[config.mk]
export PLATFORM = asap7
export DESIGN_NAME = periodic_strobe_generator
export DESIGN_NICKNAME = d
export VERILOG_FILES = /design/src/rtl/periodic_strobe_generator.sv
export SDC_FILE = /design/constraint.sdc
export NUM_CORES = 1
export LEC_CHECK = 0
export BUFFER_PORTS_ARGS = -buffer_cell BUFx2_ASAP7_75t_R
export CAP_MARGIN = 20
export CORE_MARGIN = 1
export CORE_UTILIZATION = 65
export CORNER = TC
export CTS_CLUSTER_DIAMETER = 30
export CTS_CLUSTER_SIZE = 40
export DETAILED_ROUTE_END_ITERATION = 7
export GPL_ROUTABILITY_DRIVEN = 0
export GPL_TIMING_DRIVEN = 0
export PLACE_DENSITY = 0.86
export SYNTH_ARGS = -nofsm -noshare
export SYNTH_HDL_FRONTEND = slang
export SYNTH_SLANG_ARGS = --single-unit
[constraint.sdc]
# times in ps, capacitances in fF
create_clock -name clock_i -period 2100 [get_ports clock_i]
set_input_delay 105 -clock clock_i [delete_from_list [all_inputs] [get_ports clock_i]]
set_output_delay 105 -clock clock_i [all_outputs]
set_load 2 [all_outputs]
[src/rtl/periodic_strobe_generator.sv]
// periodic_strobe_generator: per-channel programmable periodic strobes and square waves,
// plus a free-running cycle counter with a wrap pulse.
module periodic_strobe_generator #(
    parameter int CHANNEL_COUNT       = 4,
    parameter int CHANNEL_INDEX_WIDTH = 2,
    parameter int PERIOD_WIDTH        = 16,
    parameter int CYCLE_WIDTH         = 32
) (
    input  logic                           clock_i,
    input  logic                           reset_i,
    input  logic                           config_valid_i,
    output logic                           config_ready_o,
    input  logic [CHANNEL_INDEX_WIDTH-1:0] config_channel_i,
    input  logic [PERIOD_WIDTH-1:0]        config_period_i,
    input  logic [PERIOD_WIDTH-1:0]        config_phase_i,
    input  logic                           config_enable_i,
    input  logic                           sync_restart_i,
    output logic [CHANNEL_COUNT-1:0]       strobe_o,
    output logic [CHANNEL_COUNT-1:0]       toggle_o,
    output logic [CYCLE_WIDTH-1:0]         cycle_o,
    output logic                           cycle_wrap_o
);
    logic                   ready_q;
    logic                   accept;
    logic [CYCLE_WIDTH-1:0] cycle_q, cycle_d;
    logic                   wrap_q, wrap_d;

    assign accept         = config_valid_i && ready_q;
    assign config_ready_o = ready_q;
    assign cycle_o        = cycle_q;
    assign cycle_wrap_o   = wrap_q;

    genvar i;
    generate
        for (i = 0; i < CHANNEL_COUNT; i++) begin : g_ch
            logic                    running_q, running_d;
            logic                    strobe_q, strobe_d;
            logic                    toggle_q, toggle_d;
            logic [PERIOD_WIDTH-1:0] period_q, period_d;
            logic [PERIOD_WIDTH-1:0] phase_q, phase_d;
            logic [PERIOD_WIDTH-1:0] count_q, count_d;
            logic                    hit, zero;

            assign hit  = accept && (config_channel_i == CHANNEL_INDEX_WIDTH'(i));
            assign zero = (count_q == '0);

            // an accept on this channel takes priority over a simultaneous sync_restart
            always_comb begin
                running_d = running_q;
                period_d  = period_q;
                phase_d   = phase_q;
                count_d   = count_q;
                strobe_d  = 1'b0;
                toggle_d  = toggle_q;
                if (hit) begin
                    period_d  = config_period_i;
                    phase_d   = config_phase_i;
                    count_d   = config_phase_i;
                    toggle_d  = 1'b0;
                    running_d = config_enable_i && (config_period_i != '0);
                end else if (running_q && sync_restart_i) begin
                    count_d  = phase_q;
                    toggle_d = 1'b0;
                end else if (running_q) begin
                    strobe_d = zero;
                    toggle_d = toggle_q ^ zero;
                    count_d  = zero ? period_q - PERIOD_WIDTH'(1) : count_q - PERIOD_WIDTH'(1);
                end
            end

            always_ff @(posedge clock_i or posedge reset_i) begin
                if (reset_i) begin
                    running_q <= 1'b0;
                    period_q  <= '0;
                    phase_q   <= '0;
                    count_q   <= '0;
                    strobe_q  <= 1'b0;
                    toggle_q  <= 1'b0;
                end else begin
                    running_q <= running_d;
                    period_q  <= period_d;
                    phase_q   <= phase_d;
                    count_q   <= count_d;
                    strobe_q  <= strobe_d;
                    toggle_q  <= toggle_d;
                end
            end

            assign strobe_o[i] = strobe_q;
            assign toggle_o[i] = toggle_q;
        end
    endgenerate

    always_comb begin
        cycle_d = sync_restart_i ? '0 : cycle_q + CYCLE_WIDTH'(1);
        wrap_d  = !sync_restart_i && (cycle_q == '1);
    end

    always_ff @(posedge clock_i or posedge reset_i) begin
        if (reset_i) begin
            ready_q <= 1'b0;
            cycle_q <= '0;
            wrap_q  <= 1'b0;
        end else begin
            ready_q <= 1'b1;
            cycle_q <= cycle_d;
            wrap_q  <= wrap_d;
        end
    end
endmodule

[asap7_excerpts/config.mk]
# Excerpt of asap7/config.mk
# The design's config.mk overrides what is set with ?=.
export DONT_USE_CELLS          = *x1p*_ASAP7* *xp*_ASAP7*
export DONT_USE_CELLS          += SDF* ICG*
export PLACE_DENSITY ?= 0.60
export MIN_ROUTING_LAYER       ?= M2
export MIN_CLK_ROUTING_LAYER   ?= M4
export MAX_ROUTING_LAYER       ?= M7
[asap7_excerpts/tech.lef]
# Excerpt of asap7/lef/asap7_tech_1x_201209.lef
LAYER M2
  TYPE ROUTING ;
  DIRECTION HORIZONTAL ;
  WIDTH 0.018 ;
  PITCH 0.045 0.036 ;
END M2
LAYER M3
  TYPE ROUTING ;
  DIRECTION VERTICAL ;
  PITCH 0.036 ;
  WIDTH 0.018 ;
END M3
LAYER M4
  TYPE ROUTING ;
  DIRECTION HORIZONTAL ;
  PITCH 0.048 ;
  WIDTH 0.024 ;
END M4
LAYER M5
  TYPE ROUTING ;
  DIRECTION VERTICAL ;
  PITCH 0.048 ;
  WIDTH 0.024 ;
END M5
LAYER M6
  TYPE ROUTING ;
  DIRECTION HORIZONTAL ;
  PITCH 0.064 ;
  WIDTH 0.032 ;
END M6
LAYER M7
  TYPE ROUTING ;
  DIRECTION VERTICAL ;
  PITCH 0.064 ;
  WIDTH 0.032 ;
  TYPE ROUTING ;
  DIRECTION VERTICAL ;
END M7
# Excerpt of asap7/lef/asap7sc7p5t_28_R_1x_220121a.lef
SITE asap7sc7p5t
  CLASS CORE ;
  SIZE 0.054 BY 0.270 ;
END asap7sc7p5t
[asap7_excerpts/setRC.tcl]
# Excerpt of asap7/setRC.tcl
# kohm/um and fF/um, for estimates until the routed wires are extracted.
set_layer_rc -layer M2 -resistance 4.62311E-02 -capacitance 1.84542E-01
set_layer_rc -layer M3 -resistance 3.63251E-02 -capacitance 1.53955E-01
set_layer_rc -layer M4 -resistance 2.03083E-02 -capacitance 1.89434E-01
set_layer_rc -layer M5 -resistance 1.93005E-02 -capacitance 1.71593E-01
set_layer_rc -layer M6 -resistance 1.18619E-02 -capacitance 1.76146E-01
set_layer_rc -layer M7 -resistance 1.25311E-02 -capacitance 1.47030E-01
set_wire_rc -signal -resistance 3.23151E-02 -capacitance 1.73323E-01
set_wire_rc -clock -resistance 5.13971E-02 -capacitance 1.44549E-01
[asap7_excerpts/cells.lib]
/* Excerpt of the cell library that the flow read, with its values unchanged. It holds, for a
   selection of cell families, the type with the most total area after synthesis of the first run.
   Some cells of the worst setup path after layout of the first run are included. Delay tables are
   given for some arcs of that path, cut to the rows and columns near its slews and loads. Units and
   nominal conditions, the same in each file, are given once. Other cells, attributes and tables are
   omitted. */
/* asap7/lib/NLDM/asap7sc7p5t_INVBUF_RVT_TT_nldm_220122.lib.gz */
library (asap7sc7p5t_INVBUF_RVT_TT_nldm_211120) {
  delay_model : table_lookup;
  capacitive_load_unit (1,ff);
  leakage_power_unit : "1pW";
  time_unit : "1ps";
  voltage_unit : "1V";
  nom_temperature : 25;
  nom_voltage : 0.7;
  operating_conditions (PVT_0P7V_25C) {
    process : 1;
    temperature : 25;
    voltage : 0.7;
  }
  lu_table_template (delay_template_7x7_x1) {
    variable_1 : input_net_transition;
    variable_2 : total_output_net_capacitance;
  }
  cell (BUFx2_ASAP7_75t_R) {
    area : 0.0729;
    leakage_power () {
      value : 136.426;
    }
    pin (Y) {
      direction : output;
      function : "A";
    }
    pin (A) {
      direction : input;
      capacitance : 0.534279;
    }
  }
  cell (BUFx3_ASAP7_75t_R) {
    area : 0.08748;
    pin (Y) {
      direction : output;
      function : "A";
      timing () {
        related_pin : "A";
        timing_sense : positive_unate;
        timing_type : combinational;
        cell_fall (delay_template_7x7_x1) {
          index_1 ("10, 20");
          index_2 ("2.88, 5.76, 11.52");
          values ( \
            "20.5664, 24.3236, 30.9962", \
            "24.2364, 27.9728, 34.4761" \
          );
        }
      }
    }
    pin (A) {
      direction : input;
      capacitance : 0.62959;
    }
  }
  cell (INVx2_ASAP7_75t_R) {
    area : 0.05832;
    pin (Y) {
      direction : output;
      function : "!A";
      timing () {
        related_pin : "A";
        timing_sense : negative_unate;
        timing_type : combinational;
        cell_rise (delay_template_7x7_x1) {
          index_1 ("5, 10, 20");
          index_2 ("1.44, 2.88");
          values ( \
            "6.49347, 9.41474", \
            "8.27935, 11.1874", \
            "11.0707, 14.8192" \
          );
        }
      }
    }
    pin (A) {
      direction : input;
      capacitance : 1.19281;
    }
  }
}
/* asap7/lib/NLDM/asap7sc7p5t_OA_RVT_TT_nldm_211120.lib.gz */
library (asap7sc7p5t_OA_RVT_TT_nldm_211120) {
  cell (OA21x2_ASAP7_75t_R) {
    area : 0.10206;
    leakage_power () {
      value : 177.822;
    }
    pin (Y) {
      direction : output;
      function : "(A1 * B) + (A2 * B)";
    }
    pin (A1) {
      direction : input;
      capacitance : 0.554684;
    }
    pin (A2) {
      direction : input;
      capacitance : 0.584891;
    }
    pin (B) {
      direction : input;
      capacitance : 0.572654;
    }
  }
}
/* asap7/lib/NLDM/asap7sc7p5t_SEQ_RVT_TT_nldm_220123.lib */
library (asap7sc7p5t_SEQ_RVT_TT_nldm_220123) {
  lu_table_template (delay_template_7x7) {
    variable_1 : input_net_transition;
    variable_2 : total_output_net_capacitance;
  }
  cell (DFFASRHQNx1_ASAP7_75t_R) {
    area : 0.37908;
    leakage_power () {
      value : 288.555;
    }
    pin (QN) {
      direction : output;
      function : "IQN";
      timing () {
        related_pin : "CLK";
        timing_sense : non_unate;
        timing_type : rising_edge;
        cell_fall (delay_template_7x7) {
          index_1 ("20, 40, 80");
          index_2 ("2.88, 5.76");
          values ( \
            "72.3062, 85.7377", \
            "77.9739, 91.4094", \
            "86.1947, 99.6339" \
          );
        }
      }
    }
    pin (CLK) {
      direction : input;
      capacitance : 0.462899;
    }
    pin (D) {
      direction : input;
      capacitance : 0.561679;
    }
    pin (RESETN) {
      direction : input;
      capacitance : 0.73979;
    }
    pin (SETN) {
      direction : input;
      capacitance : 1.07945;
    }
    ff (IQN,IQNN) {
      clear : "!SETN";
      clocked_on : "CLK";
      next_state : "!D";
      preset : "!RESETN";
    }
  }
}
/* asap7/lib/NLDM/asap7sc7p5t_SIMPLE_RVT_TT_nldm_211120.lib.gz */
library (asap7sc7p5t_SIMPLE_RVT_TT_nldm_211120) {
  lu_table_template (delay_template_7x7_x1) {
    variable_1 : input_net_transition;
    variable_2 : total_output_net_capacitance;
  }
  cell (AND3x1_ASAP7_75t_R) {
    area : 0.08748;
    leakage_power () {
      value : 100.76;
    }
    pin (Y) {
      direction : output;
      function : "(A * B * C)";
    }
    pin (A) {
      direction : input;
      capacitance : 0.589755;
    }
    pin (B) {
      direction : input;
      capacitance : 0.553015;
    }
    pin (C) {
      direction : input;
      capacitance : 0.55229;
    }
  }
  cell (NAND2x1_ASAP7_75t_R) {
    area : 0.08748;
    leakage_power () {
      value : 91.2355;
    }
    pin (Y) {
      direction : output;
      function : "(!A) + (!B)";
    }
    pin (A) {
      direction : input;
      capacitance : 0.990183;
    }
    pin (B) {
      direction : input;
      capacitance : 0.990331;
    }
  }
  cell (OR4x1_ASAP7_75t_R) {
    area : 0.10206;
    pin (Y) {
      direction : output;
      function : "(A) + (B) + (C) + (D)";
      timing () {
        related_pin : "D";
        timing_sense : positive_unate;
        timing_type : combinational;
        cell_fall (delay_template_7x7_x1) {
          index_1 ("40, 80, 160");
          index_2 ("1.44, 2.88, 5.76, 11.52");
          values ( \
            "47.0284, 53.5922, 64.6341, 84.3385", \
            "52.0525, 58.8766, 70.0989, 89.9795", \
            "59.236, 66.3184, 77.8726, 98.0583" \
          );
        }
      }
    }
    pin (A) {
      direction : input;
      capacitance : 0.596175;
    }
    pin (B) {
      direction : input;
      capacitance : 0.551855;
    }
    pin (C) {
      direction : input;
      capacitance : 0.547777;
    }
    pin (D) {
      direction : input;
      capacitance : 0.567232;
    }
  }
}
The excerpt's cells in the synthesized netlist of the first run

Cells by type:

| library cell     | count | area (µm²) |
|---|---|---|
| DFFASRHQNx1      | 238   | 90.221 |
| OA21x2           | 179   | 18.269 |
| NAND2x1          | 178   | 15.571 |
| AND3x1           | 87    | 7.611 |
| BUFx2            | 89    | 6.488 |
| OR4x1            | 30    | 3.062 |
| BUFx3            | 1     | 0.087 |
| INVx2            | 1     | 0.058 |
| other types (27) | 652   | 65.143 |
| all cells        | 1,455 | 206.511 |

Slew, load and delay along the final worst setup path of the first run

Loads are pin plus wire capacitance. Wire resistance can move a delay away from a plain table lookup.

Kind: flip-flop to flip-flop
Launch clock arrival: 90.8 ps

Arc by arc:

| library cell | pins      | edge in and out | wire delay to the input (ps) | input slew (ps) | fanout | load capacitance (fF) | cell delay (ps) | arrival at the output (ps) |
|---|---|---|---|---|---|---|---|---|
| DFFASRHQNx1  | CLK -> QN | rise -> fall    | 0.0                          | 38.6            | 5      | 3.66                  | 81.1            | 171.9 |
| OR5x1        | A -> Y    | fall -> fall    | 0.2                          | 44.3            | 5      | 4.43                  | 63.7            | 235.8 |
| OR4x1        | D -> Y    | fall -> fall    | 1.0                          | 44.6            | 6      | 4.71                  | 60.7            | 297.5 |
| OR3x1        | A -> Y    | fall -> fall    | 1.0                          | 43.7            | 1      | 0.82                  | 36.4            | 334.9 |
| BUFx3        | A -> Y    | fall -> fall    | 0.1                          | 13.2            | 9      | 7.72                  | 26.0            | 361.0 |
| OR5x1        | E -> Y    | fall -> fall    | 3.2                          | 26.1            | 5      | 4.03                  | 65.5            | 429.7 |
| OR5x1        | E -> Y    | fall -> fall    | 1.0                          | 41.6            | 3      | 3.06                  | 64.2            | 494.9 |
| OR3x1        | C -> Y    | fall -> fall    | 0.4                          | 33.9            | 1      | 1.29                  | 36.5            | 531.8 |
| INVx2        | A -> Y    | fall -> rise    | 0.1                          | 16.9            | 1      | 0.75                  | 8.5             | 540.5 |

Arrival: 540.5 ps
Required time: 2,175.1 ps
Path slack: 1,634.6 ps

==> results of run 1 <==
kinds of logic after synthesis:
group / count (synthesis) / synth area share, %
xor+xnor: 45 / 3.50
compound gates: 418 / 23.1
other cells: 1 / 0.0212
flops: 238 / 43.7
buf+inv: 222 / 5.99
simple gates: 531 / 23.7
power by group:
group / leakage (nW) / internal (W) / switching [W]
Combinational: 114 / 0.000113 / 0.000102
Clock: 2.03 / 0.0000144 / 0.0000385
Sequential: 41.7 / 0.000153 / 0.0000318
Total: 158 / 0.000280 / 0.000172
metal layers:
| layer | part of all wire (%) | GRT usage [%] | vias up |
|---|---|---|---|
| M7 | 0 | 0 | - |
| M6 | 0 | 0 | 0 |
| M5 | 3.0 | 2.79 | 0 |
| M4 | 17 | 4.12 | 152 |
| M3 | 50 | 32.7 | 1536 |
| M2 | 30 | 35.8 | 8603 |
| M1 | - | - | 5467 |
state kept, by name (all words and copies together) (netlist names):
name	cells
g_ch.toggle_q	4
g_ch.phase_q	64
g_ch.running_q	4
cycle_wrap_o	1
g_ch.period_q	64
cycle_o	32
config_ready_o	1
g_ch.strobe_q	4
g_ch.count_q	64
cells in the mapped netlist (33+ instances only):
| cell type | count |
|---|---|
| OR2x2 | 48 |
| NAND2x1 | 178 |
| OR3x1 | 57 |
| OA21x2 | 179 |
| BUFx2 | 89 |
| AND2x2 | 36 |
| AND3x1 | 87 |
| AND4x1 | 34 |
| OAI21x1 | 41 |
| XNOR2x2 | 38 |
| AOI21x1 | 33 |
| DFFASRHQNx1 | 238 |
| INVx1 | 131 |
| AO21x1 | 72 |
final cells by class:
class | count | share of cell area, %
Buffer | 90 | 2.86
Clock buffer | 10 | 0.667
Inverter | 132 | 2.54
Multi-Input combinational cell | 994 | 45.2
Sequential cell | 238 | 39.3
Tap cell | 130 | 1.65
Tie cell | 239 | 4.55
Timing Repair Buffer | 80 | 3.18
metrics by stage:
stage / cell area (um^2) / power [W] / hold slack (ps) / utilization, % / setup WS, ps
floorplan: 217 / 0.000373 / 58.3 / - / 1339
global placement: 226 / 0.000396 / 61.1 / 72.6 / 1146
detailed placement: 228 / 0.000399 / 62.0 / 73.1 / 1647
CTS: 230 / 0.000448 / 18.1 / 73.6 / 1637
global route: 230 / 0.000464 / 15.1 / 73.6 / 1626
finish: 230 / 0.000453 / 16.8 / 73.6 / 1635
worst max path at each step:
stage | from | endpoint | slack, ps
after CTS | cycle_o[0]$_DFF_PP0_ | cycle_wrap_o$_DFF_PP0_ | 1637
after floorplan | reset_i | config_ready_o$_DFF_PP0_ | 1339
after global placement | reset_i | g_ch[3].period_q[3]$_DFFE_PP0P_ | 1146
after global routing | cycle_o[0]$_DFF_PP0_ | cycle_wrap_o$_DFF_PP0_ | 1626
final | cycle_o[0]$_DFF_PP0_ | cycle_wrap_o$_DFF_PP0_ | 1635
after detailed placement | cycle_o[4]$_DFF_PP0_ | cycle_wrap_o$_DFF_PP0_ | 1647
critical path, cell delays in order, from the launching register on:
cell and delay (ps):
DFFASRHQNx1 81, OR5x1 64, OR4x1 61, OR3x1 36
BUFx3 26, OR5x1 65, OR5x1 64, OR3x1 37
INVx2 9
==> impl_metrics.ini, run 1 <==
[status]
status = completed

[pwr]
cellLeakagePower_nw = 158
peakVddDrop_mv = 0.831
p_per_area_nw_per_um2 = 1970

[synthesis]
synthCells = 1455
synth_area_um2 = 207
synthTopCellsByArea = DFFASRHQNx1 44%, OA21x2 8.8%, NAND2x1 7.5%
synth_cell_types = 35
ys_seq_area_share_pct = 43.7
yosys_most_used_dff = DFFASRHQNx1
synth-seq-cells = 238
synth_area_leader_cell = DFFASRHQNx1
yosys_warnings = 1
syn_avg_cell_area_um2 = 0.142
yosysTopAreaCellShare_pct = 43.7
async_flop_share_pct = 100

[critical_path]
arrival_ps = 541
crit_path_end_kind = flop
r2r_end = cycle_wrap_o$_DFF_PP0_
ff2ff_path_depth = 8
critPathKind = reg -> reg
cp-start-kind = flop
required_ps = 2175
rr_startpoint = cycle_o[0]$_DFF_PP0_
critPathMaxFanout = 9
timing.reg2reg.setup_slack_ps = 1635

[drt]
drt-m2-wl_um = 1500
totalWireLength_um = 5050
drcViolationCount = 0
detail-route-antenna-nets = 0
drt_pass1_iterations = 4
vias = 15758
drtIter0Drc = 494
dr_wl_m3_um = 2530
vias_per_cell = 8.24
wl_m4_um = 860
wire_per_inst_um = 2.64

[placed_design]
port_buffers = 76
dp.cells = 1903
hpwl_um = 3640

[die]
pin_count = 81
rows = 65
dieArea_um2 = 393
die_y_um = 19.8
core_um2 = 312
start_util_pct = 66.2
die_w_um = 19.8

[global_route]
overflow = 0
grtUsageTotal_pct = 15.4
grt_pass1_vias = 13822
grt_pass1_wl_um = 7590
grt_max_degree = 62

[cts]
ctsRootBufferMaster = BUFx4
cts_sinks = 238
ctsResizeCount = 0
insertion_delay_ps = 98
cts-hold-fix-buffers = 0
cts_htree_levels = 1
post-cts-setup-buffers = 0
cts_tree = built
cts_made_buffers = 9
cts_buffer_depth = 3
cts.clk_slew.worst_paths_ps = 39

[finish]
seq_area_um2 = 90.2
stdcell_count = 1913
final_common_cell = TIEHIx1
area_growth_pct = 11.2
n_antenna_cell = 0
nNetsFinal = 1823
multi_input_area_um2 = 104
layout-drive-gt1-share_pct = 30.0
nFillCells = 1622
final_cell_mix = 239 x TIEHIx1, 238 x DFFASRHQNx1, 179 x OA21x2

[sta]
skew_ps = 12.6
fmax_mhz = 2150
hold_violations = 0
finalSetupViolCount = 0
fin_crit_sh_pct = 22.2
tns_ps = 0
tightestPinTransition_ps = 123
slew_violations = 0
period_needed_ps = 465
max_slew_margin_pct = 61.7
rsz0062_at_grt = no

[hold_path]
holdCritPathClass = in -> async

[run]
maxCapViolCount = 0
(Power assumes the default switching activity.)
==> run 2, diff against run 1 <==
--- a/config.mk
+++ b/config.mk
@@ -8,14 +8,14 @@
 export BUFFER_PORTS_ARGS = -buffer_cell BUFx2_ASAP7_75t_R
 export CAP_MARGIN = 20
 export CORE_MARGIN = 1
-export CORE_UTILIZATION = 65
+export CORE_UTILIZATION = 62
 export CORNER = TC
 export CTS_CLUSTER_DIAMETER = 30
 export CTS_CLUSTER_SIZE = 40
 export DETAILED_ROUTE_END_ITERATION = 7
 export GPL_ROUTABILITY_DRIVEN = 0
 export GPL_TIMING_DRIVEN = 0
-export PLACE_DENSITY = 0.86
+export PLACE_DENSITY = 0.83
 export SYNTH_ARGS = -nofsm -noshare
 export SYNTH_HDL_FRONTEND = slang
 export SYNTH_SLANG_ARGS = --single-unit
==> constraint.sdc (replaced) <==
# times in ps, capacitances in fF
create_clock -name clock_i -period 430 [get_ports clock_i]
set_input_delay 21.5 -clock clock_i [delete_from_list [all_inputs] [get_ports clock_i]]
set_output_delay 21.5 -clock clock_i [all_outputs]
set_load 2 [all_outputs]
==> impl_metrics.ini, run 2 (same netlist as run 1, synthesis figures left out) <==
[sta]
rsz0062_at_grt = no
period_needed_ps = 424
fin_crit_sh_pct = 98.5
layout_setup_ws_ps = 6.34
fmax_mhz = 2360
tns_ps = 0
tightestPinTransition_ps = 206
hold_violations = 1
slew_violations = 0
skew_ps = 11.4
max_slew_margin_pct = 35.6
finalSetupViolCount = 0
hold_slack_ps = -0.506

[cts]
cts_sinks = 238
cts_buffer_depth = 3
cts_tree = built
cts_htree_levels = 1
cts.clk_slew.worst_paths_ps = 39
insertion_delay_ps = 97
ctsRootBufferMaster = BUFx4
cts_made_buffers = 9

[pwr]
cellLeakagePower_nw = 165
p_per_area_nw_per_um2 = 9420
peakVddDrop_mv = 4.22

[finish]
fin_area_um2 = 238
nNetsFinal = 1939
top_regs = g_ch.count_q: 64 flops, g_ch.period_q: 64 flops, g_ch.phase_q: 64 flops
nFillCells = 1652
n_antenna_cell = 0
seq_area_um2 = 90.2
final_cell_mix = 278 x BUFx2, 239 x TIEHIx1, 238 x DFFASRHQNx1
area_growth_pct = 15.0
stdcell_count = 2033
layout-drive-gt1-share_pct = 34.3
multi_input_area_um2 = 104
final_common_cell = BUFx2

[hold_path]
min_from = config_period_i[6]
whs_path_depth = 4
min_to = g_ch[2].period_q[6]$_DFFE_PP0P_
holdCritPathClass = in -> reg

[critical_path]
rr_startpoint = cycle_o[2]$_DFF_PP0_
slowest_stage = DFFASRHQNx1
crit_path_end_kind = flop
slowest_delay_ps = 72
r2r_end = cycle_wrap_o$_DFF_PP0_
required_ps = 510
worstPathCellList = OR5x1 > OR4x1 > OR3x1 > BUFx3 > OR5x1 > OR5x1 > OR3x1 > INVx2
ff2ff_path_depth = 8
cpMostUsedCell = OR5x1
critPathMaxFanout = 9
timing.reg2reg.setup_slack_ps = 6
crit_path_start = cycle_o[2]$_DFF_PP0_
critPathKind = reg -> reg
arrival_ps = 504
cp-start-kind = flop

[placed_design]
place_area_um2 = 227
dp.cells = 1905
port_buffers = 76
hpwl_um = 3670
place_ws_ps = -19.4

[drt]
drt_pass1_iterations = 5
drtIter0Drc = 534
drcViolationCount = 0
vias = 16696
vias_per_cell = 8.21
wire_per_inst_um = 2.74
detail-route-antenna-nets = 0
totalWireLength_um = 5580

[die]
die_y_um = 20.3
rows = 67
dieArea_um2 = 410
core_um2 = 329
start_util_pct = 62.7
die_w_um = 20.3
pin_count = 81

[global_route]
grtUsageTotal_pct = 16.0
grt_pass1_vias = 14242
grt_pass1_wl_um = 8170
overflow = 0
grt_max_degree = 103

[status]
violations = negative hold slack
status = complete, but fails checks

[run]
maxCapViolCount = 0
run 2: changes by cell type in the layout (fill, tap and decap cells not counted):
cell / previous run / this run
BUFx2: 165 / 278
INVx8: 0 / 1
INVx4: 1 / 0
BUFx24: 4 / 2
BUFx3: 1 / 6
run 2: how the worst max path moves through the flow:
stage	cells past startpoint	endpoint	slack [ps]
CTS	8	cycle_wrap_o$_DFF_PP0_	14
global route	8	cycle_wrap_o$_DFF_PP0_	3
floorplan	8	cycle_wrap_o$_DFF_PP0_	5
detailed placement	8	cycle_wrap_o$_DFF_PP0_	-19
finish	8	cycle_wrap_o$_DFF_PP0_	6
global placement	2	g_ch[3].period_q[5]$_DFFE_PP0P_	-36
run 2: worst max-delay path, delay by kind of cell, from the launching register on:
| kind | cells | cell delay, ps |
|---|---|---|
| AND/OR/NAND/NOR | 6 | 300 |
| buffers and inverters | 2 | 35 |
| flip-flops | 1 | 72 |
run 2: cell type report:
type                    count  area share, %
multi-input cells         994           43.7
tie cells                 239           4.40
plain buffers              90           2.77
flip-flops and latches    238           38.0
repair buffers            196           6.35
inverters                 132           2.48
clock buffers              10          0.644
well taps                 134           1.64
run 2: routing by layer:
metal / wire length, um / vias up / global-route usage, % / share of wire [%]
M7: 0 / - / 0 / 0
M6: 19 / 0 / 0.448 / 0.34
M5: 169 / 11 / 3.10 / 3.0
M4: 1010 / 182 / 4.88 / 18
M3: 2780 / 1740 / 33.5 / 50
M2: 1590 / 9063 / 36.5 / 28
M1: - / 5700 / - / -
run 2: power by group:
part,total (W),switching [W],internal [W]
clock network,0.000259,0.000189,0.0000702
registers,0.000906,0.000157,0.000749
logic,0.00107,0.000508,0.000565
total,0.00224,0.000854,0.00138
run 2: metrics by stage:
stage / utilization [%] / power [W]
after global placement: 68.8 / 0.00193
after floorplan: - / 0.00182
after global routing: 72.2 / 0.00229
final: 72.2 / 0.00224
after CTS: 72.0 / 0.00221
after detailed placement: 69.1 / 0.00195
run 2: timing repair:
item	4_1_cts	5_1_grt
hold buffers	106	7
gates resized for setup	0	0
setup buffers	5	0
setup endpoints to repair	4	0
endpoints found under the hold margin	301	13
==> run 3, diff against run 2 <==
--- a/config.mk
+++ b/config.mk
@@ -15,7 +15,7 @@
 export DETAILED_ROUTE_END_ITERATION = 7
 export GPL_ROUTABILITY_DRIVEN = 0
 export GPL_TIMING_DRIVEN = 0
-export PLACE_DENSITY = 0.83
+export PLACE_DENSITY = 0.79
 export SYNTH_ARGS = -nofsm -noshare
 export SYNTH_HDL_FRONTEND = slang
 export SYNTH_SLANG_ARGS = --single-unit
==> impl_metrics.ini, run 3 (same netlist as run 1, synthesis figures left out) <==
[global_route]
overflow = 0
grt_max_degree = 102
grt_pass1_vias = 14188
grtUsageTotal_pct = 16.0
grt_pass1_wl_um = 8170

[finish]
final_util_pct = 72.5
stdcell_count = 2047
final_common_cell = BUFx2
nNetsFinal = 1953
layout-drive-gt1-share_pct = 34.8
area_growth_pct = 15.5
top_regs = g_ch.count_q: 64 flops, g_ch.period_q: 64 flops, g_ch.phase_q: 64 flops
final_cell_mix = 291 x BUFx2, 239 x TIEHIx1, 238 x DFFASRHQNx1
n_antenna_cell = 0

[placed_design]
dp.cells = 1905
place_ws_ps = -20.6
port_buffers = 76
hpwl_um = 3630

[sta]
fmax_mhz = 2400
fin_crit_sh_pct = 97.0
layout_setup_ws_ps = 12.7
finalSetupViolCount = 0
slew_violations = 0
hold_violations = 0
max_slew_margin_pct = 16.9
tightestPinTransition_ps = 266
period_needed_ps = 417
rsz0062_at_grt = no
skew_ps = 13.5

[drt]
drtIter0Drc = 500
drt_pass1_iterations = 4
vias_per_cell = 8.03
drcViolationCount = 0
detail-route-antenna-nets = 0
vias = 16441
wire_per_inst_um = 2.71
totalWireLength_um = 5540

[cts]
ctsRootBufferMaster = BUFx4
cts.clk_slew.worst_paths_ps = 39
insertion_delay_ps = 98
cts_tree = built
cts_buffer_depth = 3
cts_htree_levels = 1
ctsResizeCount = 0
cts_sinks = 238
cts_made_buffers = 9

[hold_path]
holdCritPathClass = in -> async

[critical_path]
critPathMaxFanout = 9
critPathKind = reg -> reg
required_ps = 505
cp-start-kind = flop
arrival_ps = 493
crit_path_end_kind = flop

[status]
status = completed

[die]
pin_count = 81
start_util_pct = 62.7
rows = 67
core_um2 = 329
die_w_um = 20.3
dieArea_um2 = 410
die_y_um = 20.3

[pwr]
peakVddDrop_mv = 3.87
p_per_area_nw_per_um2 = 9400
cellLeakagePower_nw = 166
p_total_w = 0.00224

[run]
maxCapViolCount = 0
[run 3: layout make-up]
| type | count | area, um^2 |
|---|---|---|
| timing repair buffer | 210 | 16.1 |
| tap | 134 | 3.91 |
| tie | 239 | 10.5 |
| multi-input combinational | 994 | 104 |
| inverter | 132 | 5.89 |
| buffer | 90 | 6.58 |
| fill | 1801 | 90.6 |
| sequential | 238 | 90.2 |
| clock buffer | 10 | 1.53 |
[run 3: worst max-delay path, cell delays in order, from the launching register on]
cell and delay (ps):
DFFASRHQNx1 72, OR5x1 59, OR4x1 46, OR3x1 30, BUFx3 26, OR5x1 57, OR5x1 64, OR3x1 36
INVx2 8
[run 3: per-stage QoR]
step / area [um^2] / hold slack (ps) / TNS, ps
3_3_place_gp: 226 / 55.6 / -5281
2_1_floorplan: 217 / 26.5 / 0
3_5_place_dp: 227 / 40.3 / -37.7
6_report: 239 / 3.07 / 0
4_1_cts: 238 / 0.148 / 0
5_1_grt: 239 / 0.0283 / 0
[run 3: worst paths after layout]
check	slack [ps]	start	cells after the start	end
min in group clock_i	4	config_channel_i[1]	4	g_ch[3].phase_q[15]$_DFFE_PP0P_
hold / removal	3	reset_i	6	g_ch[2].strobe_q$_DFF_PP0_
setup reg to reg	13	cycle_o[3]$_DFF_PP0_	8	cycle_wrap_o$_DFF_PP0_
hold reg to reg	58	g_ch[3].phase_q[14]$_DFFE_PP0P_	1	g_ch[3].phase_q[14]$_DFFE_PP0P_
max in group asynchronous	289	reset_i	7	g_ch[3].count_q[9]$_DFFE_PP0P_
setup / recovery	13	cycle_o[3]$_DFF_PP0_	8	cycle_wrap_o$_DFF_PP0_
[run 3: what timing repair did]
action | in CTS | in global routing
endpoints found under the setup margin | 4 | 2
pin swaps | 2 | 1
setup buffers | 3 | 3
hold buffers | 119 | 7
gates cloned | 0 | 0
endpoints found under the hold margin | 314 | 12
[run 3: per-layer routing]
metal  wire [um]  track usage [%]
M4           994             5.42
M5           194             3.38
M6            16            0.124
M3          2720             33.4
M2          1620             36.2
M7             0                0
[run 3: report_power, final]
| part | switching (W) | leakage, nW | internal, W |
|---|---|---|---|
| Clock | 0.000189 | 2.03 | 0.0000702 |
| Sequential | 0.000155 | 41.7 | 0.000749 |
| Combinational | 0.000509 | 123 | 0.000570 |
